The PDK used here is ASAP7 with modified .lib files: the timing, capacitance and power values were changed, while the .lef, .gds and wire RC files are unchanged. All results below are for the modified .lib, and differ from what the original PDK gives.

## src/rtl/axi4_rd_arbiter.sv

```systemverilog
`default_nettype none
// ============================================================================
// Module      : axi4_rd_arbiter
// Description : Round-robin arbiter sharing one AXI4 read slave (AR + R)
//               between NUM_M masters, one burst outstanding at a time.
// Revision    : 1.0 - initial release
// ============================================================================
module axi4_rd_arbiter #(
    parameter int NUM_M      = 2,
    parameter int DATA_WIDTH = 32,
    parameter int ADDR_WIDTH = 16
) (
    input  logic                        ACLK,
    input  logic                        ARESET,
    input  logic [NUM_M-1:0]            M_ARVALID,
    output logic [NUM_M-1:0]            M_ARREADY,
    input  logic [NUM_M*ADDR_WIDTH-1:0] M_ARADDR,
    input  logic [NUM_M*8-1:0]          M_ARLEN,
    input  logic [NUM_M*3-1:0]          M_ARSIZE,
    output logic [NUM_M-1:0]            M_RVALID,
    input  logic [NUM_M-1:0]            M_RREADY,
    output logic [DATA_WIDTH-1:0]       M_RDATA,
    output logic [1:0]                  M_RRESP,
    output logic                        M_RLAST,
    output logic                        S_ARVALID,
    input  logic                        S_ARREADY,
    output logic [ADDR_WIDTH-1:0]       S_ARADDR,
    output logic [7:0]                  S_ARLEN,
    output logic [2:0]                  S_ARSIZE,
    input  logic                        S_RVALID,
    output logic                        S_RREADY,
    input  logic [DATA_WIDTH-1:0]       S_RDATA,
    input  logic [1:0]                  S_RRESP,
    input  logic                        S_RLAST,
    output logic [NUM_M-1:0]            GRANT
);

    localparam int                 c_IDX_W    = (NUM_M > 1) ? $clog2(NUM_M) : 1;
    localparam logic [c_IDX_W-1:0] c_LAST_IDX = c_IDX_W'(NUM_M - 1);
    localparam logic [c_IDX_W:0]   c_NUM_M    = (c_IDX_W + 1)'(NUM_M);

    localparam logic [1:0] c_ST_IDLE = 2'd0;
    localparam logic [1:0] c_ST_ADDR = 2'd1;
    localparam logic [1:0] c_ST_DATA = 2'd2;

    logic [1:0]            r_state;
    logic [1:0]            w_state_nxt;
    logic [c_IDX_W-1:0]    r_grant_idx;
    logic [c_IDX_W-1:0]    w_grant_idx_nxt;
    logic [c_IDX_W-1:0]    r_rr_ptr;
    logic [c_IDX_W-1:0]    w_rr_ptr_nxt;
    logic [c_IDX_W-1:0]    w_pick;
    logic                  w_found;
    logic [c_IDX_W:0]      w_scan;

    logic [ADDR_WIDTH-1:0] w_araddr [NUM_M];
    logic [7:0]            w_arlen  [NUM_M];
    logic [2:0]            w_arsize [NUM_M];

    generate
        for (genvar gi = 0; gi < NUM_M; gi++) begin : g_slice
            assign w_araddr[gi] = M_ARADDR[gi*ADDR_WIDTH +: ADDR_WIDTH];
            assign w_arlen[gi]  = M_ARLEN[gi*8 +: 8];
            assign w_arsize[gi] = M_ARSIZE[gi*3 +: 3];
        end
    endgenerate

    // First requester at or above the round-robin pointer, wrapping at NUM_M.
    always_comb begin
        w_found = 1'b0;
        w_pick  = '0;
        w_scan  = '0;
        for (int k = 0; k < NUM_M; k++) begin
            w_scan = {1'b0, r_rr_ptr} + (c_IDX_W + 1)'(k);
            if (w_scan >= c_NUM_M) begin
                w_scan = w_scan - c_NUM_M;
            end
            if (!w_found && M_ARVALID[w_scan[c_IDX_W-1:0]]) begin
                w_found = 1'b1;
                w_pick  = w_scan[c_IDX_W-1:0];
            end
        end
    end

    always_ff @(posedge ACLK or posedge ARESET) begin
        if (ARESET) begin
            r_state     <= c_ST_IDLE;
            r_grant_idx <= '0;
            r_rr_ptr    <= '0;
        end else begin
            r_state     <= w_state_nxt;
            r_grant_idx <= w_grant_idx_nxt;
            r_rr_ptr    <= w_rr_ptr_nxt;
        end
    end

    always_comb begin
        w_state_nxt     = r_state;
        w_grant_idx_nxt = r_grant_idx;
        w_rr_ptr_nxt    = r_rr_ptr;
        case (r_state)
            c_ST_IDLE: begin
                if (w_found) begin
                    w_state_nxt     = c_ST_ADDR;
                    w_grant_idx_nxt = w_pick;
                end
            end
            c_ST_ADDR: begin
                if (M_ARVALID[r_grant_idx] && S_ARREADY) begin
                    w_state_nxt = c_ST_DATA;
                end
            end
            c_ST_DATA: begin
                // Only RLAST ends the burst; beats are not counted.
                if (S_RVALID && M_RREADY[r_grant_idx] && S_RLAST) begin
                    w_state_nxt  = c_ST_IDLE;
                    w_rr_ptr_nxt = (r_grant_idx == c_LAST_IDX) ? '0 : r_grant_idx + 1'b1;
                end
            end
            default: begin
                w_state_nxt = c_ST_IDLE;
            end
        endcase
    end

    always_comb begin
        M_ARREADY = '0;
        M_RVALID  = '0;
        S_ARVALID = 1'b0;
        S_ARADDR  = '0;
        S_ARLEN   = '0;
        S_ARSIZE  = '0;
        S_RREADY  = 1'b0;
        GRANT     = '0;
        case (r_state)
            c_ST_ADDR: begin
                GRANT[r_grant_idx]     = 1'b1;
                S_ARVALID              = M_ARVALID[r_grant_idx];
                S_ARADDR               = w_araddr[r_grant_idx];
                S_ARLEN                = w_arlen[r_grant_idx];
                S_ARSIZE               = w_arsize[r_grant_idx];
                M_ARREADY[r_grant_idx] = S_ARREADY;
            end
            c_ST_DATA: begin
                GRANT[r_grant_idx]    = 1'b1;
                M_RVALID[r_grant_idx] = S_RVALID;
                S_RREADY              = M_RREADY[r_grant_idx];
            end
            default: begin
            end
        endcase
    end

    // Payload is broadcast; M_RVALID alone selects the receiving master.
    assign M_RDATA = S_RDATA;
    assign M_RRESP = S_RRESP;
    assign M_RLAST = S_RLAST;

endmodule
`default_nettype wire
```

## config.mk

```make
export PLATFORM = asap7
export DESIGN_NAME = axi4_rd_arbiter
export DESIGN_NICKNAME = d
export VERILOG_FILES = /design/src/rtl/axi4_rd_arbiter.sv
export SDC_FILE = /design/constraint.sdc
export NUM_CORES = 1
export LEC_CHECK = 0
export ABC_CLOCK_PERIOD_IN_PS = 120
export BC_NLDM_LIB_FILES = /design/modified/asap7sc7p5t_AO_RVT_FF_nldm_211120.lib /design/modified/asap7sc7p5t_INVBUF_RVT_FF_nldm_220122.lib /design/modified/asap7sc7p5t_OA_RVT_FF_nldm_211120.lib /design/modified/asap7sc7p5t_SIMPLE_RVT_FF_nldm_211120.lib /design/modified/asap7sc7p5t_SEQ_RVT_FF_nldm_220123.lib
export BUFFER_PORTS_ARGS = -buffer_cell BUFx4_ASAP7_75t_R
export CAP_MARGIN = 20
export CORE_ASPECT_RATIO = 1.2
export CORE_MARGIN = 1
export CORE_UTILIZATION = 25
export CORNER = BC
export DETAILED_ROUTE_END_ITERATION = 12
export PLACE_DENSITY = 0.68
export SYNTH_ARGS = -nofsm -noshare
export SYNTH_HDL_FRONTEND = slang
export SYNTH_SLANG_ARGS = --single-unit
```

## constraint.sdc

```tcl
# times in ps, capacitances in fF
create_clock -name ACLK -period 120 [get_ports ACLK]
set_clock_uncertainty 15 [all_clocks]
set_input_delay 18 -clock ACLK [delete_from_list [all_inputs] [get_ports ACLK]]
set_output_delay 18 -clock ACLK [all_outputs]
set_load 3 [all_outputs]
```

## asap7_excerpts/config.mk

```make
# Excerpt of asap7/config.mk
# The design's config.mk overrides what is set with ?=.
export DONT_USE_CELLS          = *x1p*_ASAP7* *xp*_ASAP7*
export DONT_USE_CELLS          += SDF* ICG*
export IO_PLACER_H             ?= M4
export IO_PLACER_V             ?= M5
export MIN_ROUTING_LAYER       ?= M2
export MIN_CLK_ROUTING_LAYER   ?= M4
export MAX_ROUTING_LAYER       ?= M7
```

## asap7_excerpts/tech.lef

```lef
# Excerpt of asap7/lef/asap7_tech_1x_201209.lef
LAYER M2
  TYPE ROUTING ;
  DIRECTION HORIZONTAL ;
  WIDTH 0.018 ;
  PITCH 0.045 0.036 ;
END M2
LAYER M3
  TYPE ROUTING ;
  DIRECTION VERTICAL ;
  PITCH 0.036 ;
  WIDTH 0.018 ;
END M3
LAYER M4
  TYPE ROUTING ;
  DIRECTION HORIZONTAL ;
  PITCH 0.048 ;
  WIDTH 0.024 ;
END M4
LAYER M5
  TYPE ROUTING ;
  DIRECTION VERTICAL ;
  PITCH 0.048 ;
  WIDTH 0.024 ;
END M5
LAYER M6
  TYPE ROUTING ;
  DIRECTION HORIZONTAL ;
  PITCH 0.064 ;
  WIDTH 0.032 ;
END M6
LAYER M7
  TYPE ROUTING ;
  DIRECTION VERTICAL ;
  PITCH 0.064 ;
  WIDTH 0.032 ;
  TYPE ROUTING ;
  DIRECTION VERTICAL ;
END M7
# Excerpt of asap7/lef/asap7sc7p5t_28_R_1x_220121a.lef
SITE asap7sc7p5t
  CLASS CORE ;
  SIZE 0.054 BY 0.270 ;
END asap7sc7p5t
```

## asap7_excerpts/setRC.tcl

```tcl
# Excerpt of asap7/setRC.tcl
# kohm/um and fF/um, for estimates until the routed wires are extracted.
set_layer_rc -layer M2 -resistance 4.62311E-02 -capacitance 1.84542E-01
set_layer_rc -layer M3 -resistance 3.63251E-02 -capacitance 1.53955E-01
set_layer_rc -layer M4 -resistance 2.03083E-02 -capacitance 1.89434E-01
set_layer_rc -layer M5 -resistance 1.93005E-02 -capacitance 1.71593E-01
set_layer_rc -layer M6 -resistance 1.18619E-02 -capacitance 1.76146E-01
set_layer_rc -layer M7 -resistance 1.25311E-02 -capacitance 1.47030E-01
set_wire_rc -signal -resistance 3.23151E-02 -capacitance 1.73323E-01
set_wire_rc -clock -resistance 5.13971E-02 -capacitance 1.44549E-01
```

## asap7_excerpts/modified/cells.lib

```liberty
/* modified .lib (not the original values) */
/* An excerpt, not the whole library; the values are the modified ones that the flow read. Cells:
   for some kinds of gate, the type with the most total area after synthesis. Some cells of the
   worst setup path after synthesis are included. Some of that path's arcs have their delay table,
   with only the index points near the path's slews and loads. Further tables are examples, with
   their first few index points only. All files have the units and conditions of the first.
   Everything else is left out. */
/* /design/modified/asap7sc7p5t_AO_RVT_FF_nldm_211120.lib (modified) */
library (asap7sc7p5t_AO_RVT_FF_nldm_211120) {
  delay_model : table_lookup;
  capacitive_load_unit (1,ff);
  leakage_power_unit : "1pW";
  time_unit : "1ps";
  voltage_unit : "1V";
  nom_voltage : 0.77;
  lu_table_template (delay_template_7x7_x1) {
    variable_1 : input_net_transition;
    variable_2 : total_output_net_capacitance;
  }
  power_lut_template (power_template_7x7_x1) {
    variable_1 : input_transition_time;
    variable_2 : total_output_net_capacitance;
  }
  cell (AO21x1_ASAP7_75t_R) {
    area : 0.08748;
    leakage_power () {
      value : 82.0151;
    }
    pin (Y) {
      direction : output;
      function : "(A1 * A2) + (B)";
      timing () {
        related_pin : "A1";
        timing_sense : positive_unate;
        timing_type : combinational;
        cell_rise (delay_template_7x7_x1) {
          index_1 ("5, 10, 20");
          index_2 ("0.72, 1.44");
          values ( \
            "8.98301, 10.6402", \
            "9.62264, 11.2825", \
            "10.6817, 12.3719" \
          );
        }
      }
      internal_power () {
        related_pin : "B";
        when : "(!A1 * !A2)";
        rise_power (power_template_7x7_x1) {
          index_1 ("5, 10, 20");
          index_2 ("0.72, 1.44");
          values ( \
            "0.178125, 0.186505", \
            "0.169572, 0.176468", \
            "0.164564, 0.170815" \
          );
        }
      }
    }
    pin (A1) {
      direction : input;
      capacitance : 0.899012;
    }
    pin (A2) {
      direction : input;
      capacitance : 0.919551;
    }
    pin (B) {
      direction : input;
      capacitance : 0.919971;
    }
  }
}
/* /design/modified/asap7sc7p5t_INVBUF_RVT_FF_nldm_220122.lib (modified) */
library (asap7sc7p5t_INVBUF_RVT_FF_nldm_211120) {
  lu_table_template (delay_template_7x7_x1) {
    variable_1 : input_net_transition;
    variable_2 : total_output_net_capacitance;
  }
  power_lut_template (power_template_7x7_x1) {
    variable_1 : input_transition_time;
    variable_2 : total_output_net_capacitance;
  }
  cell (BUFx2_ASAP7_75t_R) {
    area : 0.0729;
    leakage_power () {
      value : 120.9;
    }
    pin (Y) {
      direction : output;
      function : "A";
      internal_power () {
        related_pin : "A";
        rise_power (power_template_7x7_x1) {
          index_1 ("5, 10");
          index_2 ("1.44, 2.88");
          values ( \
            "0.177993, 0.186115", \
            "0.172665, 0.179738" \
          );
        }
      }
    }
    pin (A) {
      direction : input;
      capacitance : 0.582812;
    }
  }
  cell (BUFx3_ASAP7_75t_R) {
    area : 0.08748;
    pin (Y) {
      direction : output;
      function : "A";
      timing () {
        related_pin : "A";
        timing_sense : positive_unate;
        timing_type : combinational;
        cell_rise (delay_template_7x7_x1) {
          index_1 ("10, 20");
          index_2 ("2.88, 5.76, 11.52");
          values ( \
            "10.6399, 12.7184, 16.5395", \
            "12.5964, 14.684, 18.4741" \
          );
        }
      }
    }
    pin (A) {
      direction : input;
      capacitance : 0.700448;
    }
  }
  cell (INVx1_ASAP7_75t_R) {
    area : 0.04374;
    leakage_power () {
      value : 68.1679;
    }
    pin (Y) {
      direction : output;
      function : "!A";
    }
    pin (A) {
      direction : input;
      capacitance : 0.663205;
    }
  }
  cell (INVx2_ASAP7_75t_R) {
    area : 0.05832;
    pin (Y) {
      direction : output;
      function : "!A";
      timing () {
        related_pin : "A";
        timing_sense : negative_unate;
        timing_type : combinational;
        cell_rise (delay_template_7x7_x1) {
          index_1 ("20, 40");
          index_2 ("2.88, 5.76, 11.52");
          values ( \
            "11.7134, 16.4725, 24.4077", \
            "15.5491, 22.0065, 31.5571" \
          );
        }
      }
    }
    pin (A) {
      direction : input;
      capacitance : 1.28084;
    }
  }
}
/* /design/modified/asap7sc7p5t_OA_RVT_FF_nldm_211120.lib (modified) */
library (asap7sc7p5t_OA_RVT_FF_nldm_211120) {
  lu_table_template (delay_template_7x7_x1) {
    variable_1 : input_net_transition;
    variable_2 : total_output_net_capacitance;
  }
  cell (OA21x2_ASAP7_75t_R) {
    area : 0.10206;
    leakage_power () {
      value : 232.05;
    }
    pin (Y) {
      direction : output;
      function : "(A1 * B) + (A2 * B)";
      timing () {
        related_pin : "A1";
        timing_sense : positive_unate;
        timing_type : combinational;
        cell_rise (delay_template_7x7_x1) {
          index_1 ("5, 10, 20");
          index_2 ("1.44, 2.88, 5.76");
          values ( \
            "13.0975, 15.2166, 18.8466", \
            "14.3213, 16.441, 20.0681", \
            "16.6677, 18.7656, 22.3853" \
          );
        }
      }
    }
    pin (A1) {
      direction : input;
      capacitance : 0.828598;
    }
    pin (A2) {
      direction : input;
      capacitance : 0.868977;
    }
    pin (B) {
      direction : input;
      capacitance : 0.85267;
    }
  }
}
/* /design/modified/asap7sc7p5t_SIMPLE_RVT_FF_nldm_211120.lib (modified) */
library (asap7sc7p5t_SIMPLE_RVT_FF_nldm_250407) {
  lu_table_template (delay_template_7x7) {
    variable_1 : input_net_transition;
    variable_2 : total_output_net_capacitance;
  }
  power_lut_template (power_template_7x7) {
    variable_1 : input_transition_time;
    variable_2 : total_output_net_capacitance;
  }
  cell (AND2x2_ASAP7_75t_R) {
    area : 0.08748;
    cell_leakage_power : 116.979;
    leakage_power () {
      value : 116.979;
    }
    pin (Y) {
      direction : output;
      function : "(A * B)";
      timing () {
        related_pin : "B";
        timing_sense : positive_unate;
        timing_type : combinational;
        cell_rise (delay_template_7x7) {
          index_1 ("20, 40, 80");
          index_2 ("1.44, 2.88, 5.76, 11.52");
          values ( \
            "13.2585, 15.033, 18.1229, 23.7417", \
            "15.762, 17.5723, 20.6981, 26.4045", \
            "19.0188, 20.8622, 24.0116, 29.6945" \
          );
        }
      }
      internal_power () {
        related_pin : "B";
        rise_power (power_template_7x7) {
          index_1 ("5, 10");
          index_2 ("1.44, 2.88, 5.76");
          values ( \
            "0.640996, 0.662401, 0.683004", \
            "0.631304, 0.650014, 0.672701" \
          );
        }
      }
    }
    pin (A) {
      direction : input;
      capacitance : 0.593803;
    }
    pin (B) {
      direction : input;
      capacitance : 0.605862;
    }
  }
  cell (AND3x1_ASAP7_75t_R) {
    area : 0.08748;
    pin (Y) {
      direction : output;
      function : "(A * B * C)";
      timing () {
        related_pin : "C";
        timing_sense : positive_unate;
        timing_type : combinational;
        cell_rise (delay_template_7x7) {
          index_1 ("10, 20");
          index_2 ("2.88, 5.76, 11.52");
          values ( \
            "17.6498, 23.3239, 34.1597", \
            "18.5155, 24.2001, 35.0337" \
          );
        }
      }
    }
    pin (A) {
      direction : input;
      capacitance : 0.685988;
    }
    pin (B) {
      direction : input;
      capacitance : 0.643069;
    }
    pin (C) {
      direction : input;
      capacitance : 0.677688;
    }
  }
  cell (NAND3x1_ASAP7_75t_R) {
    area : 0.16038;
    cell_leakage_power : 146.278;
    leakage_power () {
      value : 146.278;
    }
    pin (Y) {
      direction : output;
      function : "(!A) + (!B) + (!C)";
      timing () {
        related_pin : "A";
        timing_sense : negative_unate;
        timing_type : combinational;
        cell_rise (delay_template_7x7) {
          index_1 ("5, 10");
          index_2 ("0.72, 1.44");
          values ( \
            "5.70369, 7.42939", \
            "6.98319, 8.66744" \
          );
        }
      }
    }
    pin (A) {
      direction : input;
      capacitance : 1.70482;
    }
    pin (B) {
      direction : input;
      capacitance : 1.65835;
    }
    pin (C) {
      direction : input;
      capacitance : 1.60009;
    }
  }
  cell (NOR2x1_ASAP7_75t_R) {
    area : 0.08748;
    cell_leakage_power : 81.6538;
    leakage_power () {
      value : 81.6538;
    }
    pin (Y) {
      direction : output;
      function : "(!A * !B)";
      timing () {
        related_pin : "A";
        timing_sense : negative_unate;
        timing_type : combinational;
        cell_rise (delay_template_7x7) {
          index_1 ("5, 10");
          index_2 ("0.72, 1.44, 2.88");
          values ( \
            "5.62883, 7.19599, 10.2612", \
            "6.63989, 8.25707, 11.3376" \
          );
        }
      }
    }
    pin (A) {
      direction : input;
      capacitance : 1.1766;
    }
    pin (B) {
      direction : input;
      capacitance : 1.19253;
    }
  }
  cell (OR5x1_ASAP7_75t_R) {
    area : 0.11664;
    cell_leakage_power : 102.853;
    leakage_power () {
      value : 102.853;
    }
    pin (Y) {
      direction : output;
      function : "(A) + (B) + (C) + (D) + (E)";
      timing () {
        related_pin : "A";
        timing_sense : positive_unate;
        timing_type : combinational;
        cell_rise (delay_template_7x7) {
          index_1 ("5, 10");
          index_2 ("0.72, 1.44");
          values ( \
            "8.49514, 10.0129", \
            "9.57161, 11.0892" \
          );
        }
      }
    }
    pin (A) {
      direction : input;
      capacitance : 0.765909;
    }
    pin (B) {
      direction : input;
      capacitance : 0.705345;
    }
    pin (C) {
      direction : input;
      capacitance : 0.70264;
    }
    pin (D) {
      direction : input;
      capacitance : 0.703188;
    }
    pin (E) {
      direction : input;
      capacitance : 0.758226;
    }
  }
  cell (TIEHIx1_ASAP7_75t_R) {
    area : 0.04374;
    cell_leakage_power : 1.07241;
    leakage_power () {
      value : 1.07241;
    }
    pin (H) {
      direction : output;
      function : "1";
    }
  }
}
/* /design/modified/asap7sc7p5t_SEQ_RVT_FF_nldm_220123.lib (modified) */
library (asap7sc7p5t_SEQ_RVT_FF_nldm_220123) {
  lu_table_template (delay_template_7x7) {
    variable_1 : input_net_transition;
    variable_2 : total_output_net_capacitance;
  }
  cell (DFFASRHQNx1_ASAP7_75t_R) {
    area : 0.37908;
    leakage_power () {
      value : 223.085;
    }
    pin (QN) {
      direction : output;
      function : "IQN";
      timing () {
        related_pin : "CLK";
        timing_sense : non_unate;
        timing_type : rising_edge;
        cell_fall (delay_template_7x7) {
          index_1 ("5, 10");
          index_2 ("1.44, 2.88, 5.76");
          values ( \
            "43.676, 50.4971, 60.9011", \
            "45.3361, 52.1581, 62.5589" \
          );
        }
      }
    }
    pin (CLK) {
      direction : input;
      capacitance : 0.49812;
    }
    pin (D) {
      direction : input;
      capacitance : 0.617195;
    }
    pin (RESETN) {
      direction : input;
      capacitance : 0.79488;
    }
    pin (SETN) {
      direction : input;
      capacitance : 1.15282;
    }
    ff (IQN,IQNN) {
      clear : "!SETN";
      clocked_on : "CLK";
      next_state : "!D";
      preset : "!RESETN";
    }
  }
}
```

(results with the modified .lib)
The excerpt's cells in the synthesized netlist
Instances and area: AND2x2 (number 58, total area 5.074 um^2); BUFx2 (number 43, total area 3.135 um^2); AO21x1 (number 28, total area 2.449 um^2); DFFASRHQNx1 (number 4, total area 1.516 um^2); AND3x1 (number 6, total area 0.525 um^2); NAND3x1 (number 2, total area 0.321 um^2); OA21x2 (number 3, total area 0.306 um^2); INVx1 (number 4, total area 0.175 um^2); OR5x1 (number 1, total area 0.117 um^2); BUFx3 (number 1, total area 0.087 um^2); NOR2x1 (number 1, total area 0.087 um^2); INVx2 (number 1, total area 0.058 um^2); TIEHIx1 (number 1, total area 0.044 um^2); types not in the excerpt (10) (number 11, total area 1.196 um^2); all cells (number 164, total area 15.090 um^2).

Worst setup path after synthesis, arc by arc
Ideal clock, no wire load.

Path kind: register to output. Clock arrival at the launching flip-flop: 0.0 ps.

Arcs: DFFASRHQNx1 (arc CLK -> QN, edges rise -> fall, slew at the input 0.0 ps, output load 2.54 fF, cell delay 47.2 ps, arrival at the output 47.2 ps); INVx2 (arc A -> Y, edges fall -> rise, slew at the input 27.0 ps, output load 5.07 fF, cell delay 17.1 ps, arrival at the output 64.4 ps); AND2x2 (arc B -> Y, edges rise -> rise, slew at the input 21.8 ps, output load 4.35 fF, cell delay 16.8 ps, arrival at the output 81.2 ps); BUFx3 (arc A -> Y, edges rise -> rise, slew at the input 12.4 ps, output load 6.12 fF, cell delay 13.4 ps, arrival at the output 94.6 ps); AND3x1 (arc C -> Y, edges rise -> rise, slew at the input 11.1 ps, output load 3.00 fF, cell delay 18.0 ps, arrival at the output 112.6 ps).

Arrival: 112.6 ps. Required time: 87.0 ps. Setup slack: -25.6 ps.

(results with the modified .lib)
==> metrics <==
DRT Pass-1 Iters=3; Routed Antenna Nets=0; violated checks=setup timing; M4 WL post-DR=52 um; RePlAce Congestion=just under 0.5; Slew HR=between 90 and 100%; status=finished, violations left; Clock Root Buffer=BUFx2; via count=around 1,700; final instance area=around 31 sq um; CTS tree=done; CTS Sinks=4; pre-CTS setup slack=-37.2 ps; HPWL after DPL=roughly 400 um; share of cells above drive strength 1=approximately 81%; Synth Warn #=1; M2 WL=153 um; Die Y=10.5 um; Starting Density=about a quarter; total track usage=roughly 6.1%; number of global-route vias before repair=around 1,700; fin crit share=137%; register bit total from synthesis=4; Fin. Hold Viols=0; CTS Buf Count=3; I/O Pins=167; Core ar.=about 59 sq um; synth unique cells=23; Hold/Removal Path Class=in2reg; Worst Path Max Fanout=7; vias per cell=about 5.3; Final Power=roughly 0.0024 W; die area=around 96 sq um; first-pass GRT wire length=740 um; Critical Path RT=between 80 and 90 ps; clk slew on worst S/H paths=~5.3 ps; WL per Instance=between 1.5 and 2 um; final WL=~520 um; fmax=about 6100 MHz; PnR worst setup slack=-43.8 ps; measured slew at the worst slew-check pin=29.8 ps; M3 WL=251 um; fin util=between 50 and 60%; num rows=31; Iter 0 DRT Violations=36; layout net count=roughly 350; Die Width=between 9 and 10 um; Syn Std Cell Area=about 15 sq um; Synth Instances=roughly 160; Setup CP Type=reg2out; Async SR Flop Fraction=100%; area grow syn2layout=106%; count of final setup violators=39; Pwr per Cell Area=approximately 77,000 nW/um^2; Synth Area per Inst=0.0920 sq um; final max-slew violation count=0; largest net degree at the start of global routing=27; Post-route DRC=0; H-tree lvl count=1; arrival time worst endpoint=around 130 ps; Ant. Diodes=0; crit path launch type=register; register area share after synthesis=between 10% and 20%; Tmin final=164 ps; Synth Flop Type=DFFASRHQNx1; RSZ-0062 raised after global routing=true; Placed Instance Area=between 20 and 30 sq um; worst vdd ir=0.0128 V; CP Capture Type=output port; deepest clock path buffer count=2; Leak=roughly 34 nW; gr ovfl total=0; max-cap violations=0; port bufs=approximately 100; Worst-Skew Late Latency=roughly 18 ps
logic make-up after synthesis:
| group | count (synthesis) | share of synthesized area, % |
|---|---|---|
| AO/OA/AOI/OAI | 35 | 21.3 |
| buffers and inverters | 51 | 24.3 |
| flip-flops | 4 | 10.0 |
| other | 1 | 0.290 |
| AND/OR/NAND/NOR | 73 | 44.1 |
worst paths after layout:
check | start | endpoint | slack [ps] | depth (start not counted)
max | r_grant_idx | S_RREADY | -44 | 6
min in group asynchronous | ARESET | r_grant_idx | 7 | 4
min | M_ARVALID[0] | r_grant_idx | 0.7 | 3
min reg2reg | r_rr_ptr | r_grant_idx | 34 | 2
max reg2reg | r_grant_idx | r_rr_ptr | -40 | 7
max in group asynchronous | ARESET | r_state[1] | 74 | 4
cells in the final DEF (no fill, tap or decap), types with 2 or more instances in the layout:
cell / netlist / layout
BUFx4: 0 / 63
AND3x2: 1 / 2
AO21x2: 2 / 2
BUFx6f: 1 / 46
NAND3x1: 2 / 2
AO21x1: 28 / 28
TIEHIx1: 1 / 4
INVx1: 4 / 4
BUFx2: 43 / 5
OA21x2: 3 / 3
AND2x4: 1 / 27
BUFx3: 1 / 13
DFFASRHQNx1: 4 / 4
AND3x1: 6 / 2
AND3x4: 0 / 3
BUFx12f: 0 / 2
AND2x2: 58 / 32
flip-flops by register name, indices dropped and copies added (netlist names):
| signal | cells |
|---|---|
| r_state | 2 |
| r_rr_ptr | 1 |
| r_grant_idx | 1 |
area by class of cell:
cell class | instances | area [sq um]
clock buffer | 3 | 0.219
inverter | 6 | 0.350
sequential | 4 | 1.52
tap | 62 | 1.81
multi-input combinational | 108 | 11.8
tie | 4 | 0.175
fill | 314 | 27.7
timing repair buffer | 128 | 15.2
per-layer routing:
layer / global-route usage, % / up-vias / part of all wire (%)
M7: 0 / - / 0
M2: 10.7 / 761 / 29
M4: 2.19 / 126 / 10
M3: 12.3 / 123 / 48
M5: 4.69 / 6 / 12
M1: - / 666 / -
M6: 0.215 / 0 / 0
power by group:
part	switching (W)	internal [W]
combinational	0.000905	0.00131
sequential	0.0000158	0.000104
clock	0.0000200	0.0000261
repair_timing:
item                       in CTS  in global routing
setup buffers                   6                  3
setup endpoints to repair      39                 39
pin swaps                       5                 35
hold endpoints to repair        4                  0
gates resized for setup        20                 99
cloned                          1                  4
hold buffers                    2                  0
critical path, stage by stage, from the launching register on:
cell and delay, ps:
DFFASRHQNx1 40, BUFx5 19, BUFx12f 11, AND2x4 9, AO21x2 14, AND2x4 10, BUFx6f 8
synthesized netlist by cell type (2+ instances only):
cell type / number / share of area, %
INVx1: 4 / 1.2
AND3x1: 6 / 3.5
AO21x2: 2 / 1.4
DFFASRHQNx1: 4 / 10
BUFx2: 43 / 21
NAND3x1: 2 / 2.1
OA21x2: 3 / 2.0
AND2x2: 58 / 34
AO21x1: 28 / 16
per-stage QoR:
step | hold slack [ps] | cells | TNS, ps
2_1_floorplan | -2.20 | 167 | -717
3_3_place_gp | 11.8 | 297 | -1203
3_5_place_dp | 11.6 | 297 | -1233
4_1_cts | 0.214 | 308 | -1604
5_1_grt | 0.169 | 315 | -1704
6_report | 0.746 | 315 | -1570
No activity file was read; power rests on OpenSTA's default activity.
